===== src/rtl/cpu_datapath.sv =====
// cpu_datapath: single-bus 32-bit CPU datapath with a priority bus mux, GPR file and Y/Z ALU.
// Define DATAPATH_MULDIV_EN to build the signed mul/div opcodes; otherwise they yield Z=0.
module cpu_datapath #(
  parameter int PC_INC = 1
) (
  input  logic        clk,
  input  logic        clr,
  input  logic        R0in, R1in, R2in, R3in, R4in, R5in, R6in, R7in,
  input  logic        R8in, R9in, R10in, R11in, R12in, R13in, R14in, R15in,
  input  logic        R0out, R1out, R2out, R3out, R4out, R5out, R6out, R7out,
  input  logic        R8out, R9out, R10out, R11out, R12out, R13out, R14out, R15out,
  input  logic        PCin, IRin, HIin, LOin, MARin, MDRin, Yin, Zin, Cin, InPortin,
  input  logic        PCout, HIout, LOout, ZHighOut, ZLowOut, MDRout, InPortOut, Cout,
  input  logic        Read,
  input  logic        incPC,
  input  logic [4:0]  opcode,
  input  logic [31:0] Mdatain,
  input  logic [31:0] InPort_data,
  output logic [31:0] BusMuxOut,
  output logic [31:0] MAR_q,
  output logic [31:0] IR_q
);
  logic [15:0] r_in, r_out;
  logic [31:0] r_q [16];
  logic [31:0] r_d [16];
  logic [31:0] pc_q, pc_d, hi_q, hi_d, lo_q, lo_d, y_q, y_d, mdr_q, mdr_d;
  logic [31:0] inport_q, inport_d, c_q, c_d, IR_d, MAR_d;
  logic [63:0] z_q, z_d;
  logic [31:0] bus, zl, zh, rot_r, rot_l;
  logic [4:0]  sh;
  assign r_in  = {R15in, R14in, R13in, R12in, R11in, R10in, R9in, R8in,
                  R7in, R6in, R5in, R4in, R3in, R2in, R1in, R0in};
  assign r_out = {R15out, R14out, R13out, R12out, R11out, R10out, R9out, R8out,
                  R7out, R6out, R5out, R4out, R3out, R2out, R1out, R0out};
  assign BusMuxOut = bus;
  assign sh = bus[4:0];
  assign rot_r = 32'({y_q, y_q} >> sh);
  assign rot_l = 32'(({y_q, y_q} << sh) >> 32);
`ifdef DATAPATH_MULDIV_EN
  logic [63:0] prod;
  logic [31:0] quo, rem;
  assign prod = $signed({{32{y_q[31]}}, y_q}) * $signed({{32{bus[31]}}, bus});
  assign quo  = (bus == '0) ? '1  : $signed(y_q) / $signed(bus);
  assign rem  = (bus == '0) ? y_q : $signed(y_q) % $signed(bus);
`endif
  // Later assignments win, so sources are listed from lowest to highest priority.
  always_comb begin
    bus = '0;
    if (Cout) bus = c_q;
    if (InPortOut) bus = inport_q;
    if (MDRout) bus = mdr_q;
    if (PCout) bus = pc_q;
    if (ZLowOut) bus = z_q[31:0];
    if (ZHighOut) bus = z_q[63:32];
    if (LOout) bus = lo_q;
    if (HIout) bus = hi_q;
    for (int i = 15; i >= 0; i--) if (r_out[i]) bus = r_q[i];
  end
  always_comb begin
    zh = '0;
    zl = '0;
    if (incPC) zl = bus + 32'(PC_INC);
    else
      case (opcode)
        5'b00011: zl = y_q + bus;
        5'b00100: zl = y_q - bus;
        5'b00101: zl = y_q >> sh;
        5'b00110: zl = $signed(y_q) >>> sh;
        5'b00111: zl = y_q << sh;
        5'b01000: zl = rot_r;
        5'b01001: zl = rot_l;
        5'b01010: zl = y_q & bus;
        5'b01011: zl = y_q | bus;
`ifdef DATAPATH_MULDIV_EN
        5'b01111: {zh, zl} = prod;
        5'b10000: {zh, zl} = {rem, quo};
`endif
        5'b10001: zl = -bus;
        5'b10010: zl = ~bus;
        default: ;
      endcase
  end
  always_comb begin
    for (int i = 0; i < 16; i++) r_d[i] = r_in[i] ? bus : r_q[i];
    pc_d     = PCin ? bus : pc_q;
    IR_d     = IRin ? bus : IR_q;
    hi_d     = HIin ? bus : hi_q;
    lo_d     = LOin ? bus : lo_q;
    MAR_d    = MARin ? bus : MAR_q;
    y_d      = Yin ? bus : y_q;
    mdr_d    = MDRin ? (Read ? Mdatain : bus) : mdr_q;
    inport_d = InPortin ? InPort_data : inport_q;
    c_d      = Cin ? {{13{IR_q[18]}}, IR_q[18:0]} : c_q;
    z_d      = Zin ? {zh, zl} : z_q;
  end
  always_ff @(posedge clk or negedge clr) begin
    if (!clr) begin
      for (int i = 0; i < 16; i++) r_q[i] <= '0;
      pc_q     <= '0;
      IR_q     <= '0;
      hi_q     <= '0;
      lo_q     <= '0;
      MAR_q    <= '0;
      y_q      <= '0;
      mdr_q    <= '0;
      inport_q <= '0;
      c_q      <= '0;
      z_q      <= '0;
    end else begin
      for (int i = 0; i < 16; i++) r_q[i] <= r_d[i];
      pc_q     <= pc_d;
      IR_q     <= IR_d;
      hi_q     <= hi_d;
      lo_q     <= lo_d;
      MAR_q    <= MAR_d;
      y_q      <= y_d;
      mdr_q    <= mdr_d;
      inport_q <= inport_d;
      c_q      <= c_d;
      z_q      <= z_d;
    end
  end
endmodule


===== config.mk =====
export PLATFORM = ihp-sg13g2
export DESIGN_NAME = cpu_datapath
export DESIGN_NICKNAME = d
export VERILOG_FILES = /design/src/rtl/cpu_datapath.sv
export SDC_FILE = /design/constraint.sdc
export NUM_CORES = 2
export LEC_CHECK = 0
export BUFFER_PORTS_ARGS = -buffer_cell sg13g2_buf_4
export CORE_MARGIN = 30
export CORE_UTILIZATION = 40
export CTS_CLUSTER_DIAMETER = 120
export DETAILED_ROUTE_END_ITERATION = 10
export GPL_TIMING_DRIVEN = 0
export SETUP_SLACK_MARGIN = 0.2
export SYNTH_ARGS = -nofsm -noshare
export SYNTH_HDL_FRONTEND = slang
export SYNTH_SLANG_ARGS = --single-unit

===== constraint.sdc =====
create_clock -name clk -period 4.6 [get_ports clk]
set_input_delay 0.46 -clock clk [delete_from_list [all_inputs] [get_ports clk]]
set_output_delay 0.46 -clock clk [all_outputs]
set_load 0.1 [all_outputs]

# Yosys cells after proc, flatten, opt, wreduce, memory -nomap -nowiden
# Index checks and enable logic that the tools add are counted.
# totals
ff_bits	819
input_bits	123
out_inout_bits	96
wordCells	76
# op_classes
addsub	4
n_eq_ne	11
n_shift	5
muxes	27
n_bitwise	3
# ops
operator	n
2-to-1 mux 32 bit	26
one-hot mux 32 bit (11 select lines)	1
left shift 64 x 5 -> 64 bit	1
right shift 64 x 5 -> 32 bit	1
adder 32 x 1 -> 32 bit, second input constant	1
adder 32 bit	1
bitwise AND 32 bit	1
negation 32 bit	1
NOT 32 bit	1
bitwise OR 32 bit	1
left shift 32 x 5 -> 32 bit	1
right shift 32 x 5 -> 32 bit	1
>>> shifter 32 x 5 -> 32 bit	1
subtractor 32 bit	1
== test 5 x 3 -> 1 bit, second input constant	4
== test 5 x 4 -> 1 bit, second input constant	4
== test 5 bit, second input constant	2
== test 5 x 2 -> 1 bit, second input constant	1

# Longest topological paths before layout
# logic_depth
depth_word	27
mapped_depth	36
mapped_depth_nobuf	26

# Worst setup path before layout
# No wires, ideal clock.
# synth_path
path_kind	input to register
from	in R5out
to	reg z_q[31]
t_arrival_ps	3996
required_time_ps	4477
path_slack_ps	481
path_stages	33
path_buffers	10
path_cell_list	buf_4 buf_8 nor2b_2 buf_8 a22oi_1 nand4_1 nor4_1 a21oi_1 buf_4 inv_1 nand4_1 buf_2 nor4_2 nand4_1 buf_2 nor4_2 nand3_1 nor2_2 and3_1 buf_2 and2_1 buf_2 nand2_2 nor3_2 and2_1 and2_1 buf_2 nand3_1 buf_2 or3_1 nand3_1 o21ai_1 a21oi_1
# synth_via
elab_chain_cells	9
# synth_lines
element	line_no	rtl
start, declared	10	input logic R0out, R1out, R2out, R3out, R4out, R5out, R6out, R7out,
2-to-1 mux 32 bit (*) (6 in series)	57	for (int i = 15; i >= 0; i--) if (r_out[i]) bus = r_q[i];
net BusMuxOut[5]	19	output logic [31:0] BusMuxOut,
negation 32 bit, or another cell as far along	78	5'b10001: zl = -bus;
one-hot mux 32 bit (11 select lines)	64	case (opcode)
2-to-1 mux 32 bit (*)	62	if (incPC) zl = bus + 32'(PC_INC);
end signal, assigned	120	z_q <= z_d;
end, declared	28	logic [63:0] z_q, z_d;
# Mark *: on every way through the listed nets, which the timed path passes. The rest lies on a longest branch.
# A chain may end at the register's enable or synchronous reset.

# Worst setup path in the final report
# layout_path
from	in MDRout
to	reg z_q[29]
# layout_via
elab_chain_cells	25
# layout_lines
element	line_no	rtl
start, declared	13	input logic PCout, HIout, LOout, ZHighOut, ZLowOut, MDRout, InPortOut, Cout,
2-to-1 mux 32 bit (*)	51	if (MDRout) bus = mdr_q;
2-to-1 mux 32 bit (*)	52	if (PCout) bus = pc_q;
2-to-1 mux 32 bit (*)	53	if (ZLowOut) bus = z_q[31:0];
2-to-1 mux 32 bit (*)	54	if (ZHighOut) bus = z_q[63:32];
2-to-1 mux 32 bit (*)	55	if (LOout) bus = lo_q;
2-to-1 mux 32 bit (*)	56	if (HIout) bus = hi_q;
2-to-1 mux 32 bit (*) (16 in series)	57	
negation 32 bit, or another cell as far along	78	
one-hot mux 32 bit (11 select lines)	64	
2-to-1 mux 32 bit (*)	62	
# Mark *: on every way between the ends. The rest lies on a longest branch, timed or not.

==> results by group <==
GRT
  – Global-route wire length before repair: 464,000 um
  – Initial antenna violation count: 3
  – Tot GR Track Use: 0.149
  – Vias in the first global route: ~50k
  – Largest net degree at the start of global routing: 17
  – Gr ovfl total: 0

STA
  – Final setup margin: -0.809 ns
  – Tmin final: 5.41 ns
  – Setup Viol. Count Final: 56
  – Fmax: 185 MHz
  – Unrepaired setup endpoints after global routing: yes
  – Slew Viols, Final: 0
  – Final hold violation count: 0
  – Max-fanout violation count: 2
  – Fin crit share: 1.18
  – Slew at the pin closest to its max-slew limit: 0.734 ns
  – Max-slew headroom at the worst pin: 0.707
  – Clock skew: 0.0154 ns

Clock network
  – Root Buffer: buf_16
  – Skew-Pair Late Insertion Delay: 0.38 ns
  – Clock buffer depth: 3
  – Hold-fix buffers, CTS: 0
  – H-tree levels: 4
  – Total CTS buffers: 122
  – Clk slew on worst S/H paths: around 0.030 ns
  – Clk sink count: 819
  – CTS tree: done

Drt
  – DR WL Metal3: 153,000 um
  – Drt first pass iters: 5
  – Wire length per cell: 50.6 um
  – Vias per inst: 7.69
  – DRC: 0
  – Wire length on Metal2: 139,000 um
  – Via count: 52.4k
  – Routed wl Metal4: roughly 42,000 um
  – Routed WL: 344,000 um
  – Post-route antenna net violation count: 0
  – Initial DRC count: 5,999

Placement
  – I/O Buffers: 164
  – Final Wtd Congestion: between 0.6 and 0.7
  – Placed Cells: around 6.5k
  – Post-DP HPWL: 279,000 um
  – DP Worst Slack: -2.71 ns

Die
  – Initial core utilization: 0.403
  – Core box area: 0.225 mm2
  – Die W: around 540 um
  – Die area: 0.287 mm2
  – DIE HEIGHT: 536 um
  – Ports: 219
  – Row count: 125
  – Tap cells: 0

Worst setup path
  – Setup CP Type: in -> reg
  – Reg2reg setup slack: -0.58 ns
  – Critical Path Max Stage Delay: 0.57 ns
  – Req. time, crit path: around 4.9 ns
  – CP bufs+invs: 20
  – CP Capture Type: flip-flop
  – Crit path DAT: 5.67 ns
  – Top cell family by delay on the critical path: compound AO/OA/AOI/OAI gates
  – Slowest CP cell: o21ai_1
  – Most frequent CP cell: buf_16
  – Critical path startpoint category: input pin
  – CP Max Fanout: 5

Yosys
  – Syn_nets: 5,842
  – Cell Area, Synth: 0.0907 mm2
  – FF+latch count, synth: 819
  – Distinct cell type count after synthesis: 41
  – Sequential fraction of the synthesis area: 0.443
  – Synth Instances: 5,719
  – Ys Warns: 1
  – Syn Area/Cell: 15.9 um2
  – Main synth FF type: dfrbpq_1

Finish
  – Commonest non-fill, non-tap cell in the layout: buf_1
  – Share of cells above drive strength 1: 0.126
  – Layout Nets: around 6.9k
  – Final Non-Filler Cells: 6,804
  – Commonest non-fill, non-tap cells in the layout: buf_1, dfrbpq_1, mux2_1
  – Area Growth Syn to Fin: 20.2%

Pwr
  – Leakage: 8050 nW
  – Register share of total power: 0.444
  – Clock power share: 0.233
  – Internal power: 19.2 mW
  – VDD IR max: 0.00726 V
  – NetSw: 8.47 mW
  – Total power: 27.7 mW
  – Switching Share: 0.306
  – Comb power frac: 0.324
  – PD cells: 254 mW/mm2

Run status
  – Failing checks: fanout limit, setup timing
  – Status: finished, violations left

Hold path
  – Hold Path Class: in -> reg

Flow run
  – Max Cap Violations: 0
[power by group through the flow]
stage | Sequential (mW) | Clock, mW | Combinational, mW
CTS | 12.3 | 6.36 | 8.47
floorplan | 12.6 | 0 | 4.46
finish | 12.3 | 6.45 | 8.98
global placement | 12.6 | 0 | 7.35
detailed placement | 12.3 | 0 | 7.86
global route | 12.4 | 6.61 | 9.34
[registers in the layout (all words and copies together), names as in the netlist]
signal / flops
mdr_q: 32
MAR_q: 32
z_q: 32
lo_q: 32
r_q: 512
IR_q: 32
hi_q: 32
pc_q: 32
inport_q: 32
y_q: 32
c_q: 19
[stage by stage]
step	hold slack [ns]	util	cell area (um2)	setup TNS (ns)
floorplan	0.277	-	90700	0
global placement	0.289	0.414	93000	-1503.33
detailed placement	0.290	0.434	97600	-387.34
CTS	0.163	0.479	108000	-3.71
global route	0.161	0.485	109000	-5.49
finish	0.281	0.485	109000	-11.83
[worst register-to-register path: cells and delay by family (launching register included)]
family,cells,stage delay [ns]
AOI/OAI and AO/OA,13,2.77
buffers and inverters,10,1.03
and+or+nand+nor,8,0.85
DFF,1,0.17
muxes,1,0.15
xor gates and xnor gates,1,0.11
[cell usage after synthesis (81+ instances only)]
library cell / n / area share
nand2_1: 424 / 0.034
a221oi_1: 215 / 0.034
a21oi_1: 627 / 0.063
nand2b_1: 119 / 0.012
nand3_1: 98 / 0.0098
dfrbpq_1: 819 / 0.44
buf_1: 467 / 0.037
nor3_1: 91 / 0.0091
nor2b_1: 83 / 0.0083
and2_1: 81 / 0.0081
nor2_1: 619 / 0.050
o21ai_1: 505 / 0.051
a22oi_1: 143 / 0.017
xnor2_1: 98 / 0.016
inv_1: 226 / 0.014
mux2_1: 615 / 0.12
[metal layers]
layer / up-vias / part of all wire / global-route usage
Metal2: 25400 / 0.40 / 0.316
Metal1: 22700 / - / -
Metal4: 397 / 0.12 / 0.0342
Metal5: - / 0.029 / 0.0126
Metal3: 3833 / 0.44 / 0.241
[path summary, 6_finish.rpt]
check                          endpoint       startpoint  cells past startpoint
max                             z_q[29]           MDRout                     43
min                        inport_q[24]  InPort_data[24]                      2
max reg2reg                     z_q[29]          c_q[18]                     33
min reg2reg                    IR_q[25]         IR_q[25]                      2
max in group asynchronous       c_q[16]              clr                      9
min in group asynchronous      r_q[477]              clr                      3
[cell families (layout without fill, tap and decap cells)]
family | count (synthesis) | in the layout | share of synthesized area
AND/OR/NAND/NOR | 1741 | 1741 | 0.160
AO/OA/AOI/OAI | 1555 | 1555 | 0.174
buffers and inverters | 877 | 1958 | 0.0823
flip-flops | 819 | 819 | 0.443
multiplexers | 615 | 615 | 0.123
XOR/XNOR | 112 | 112 | 0.0179
other | 0 | 4 | 0
[final cells by class]
class                           count  area, um2
Inverter                          241       1440
Buffer                            636       7070
Timing Repair Buffer              945      10700
Clock inverter                      2       14.5
Multi-Input combinational cell   4023      43600
Antenna cell                        4       21.8
Fill cell                       12800     116000
Sequential cell                   819      40100
Clock buffer                      134       5990
[timing repair]
item,4_1_cts,5_1_grt
gates cloned,0,0
resized for setup,477,135
setup endpoints to repair,340,120
setup buffers,99,59
pin swaps,139,152
(Power assumes the default switching activity.)
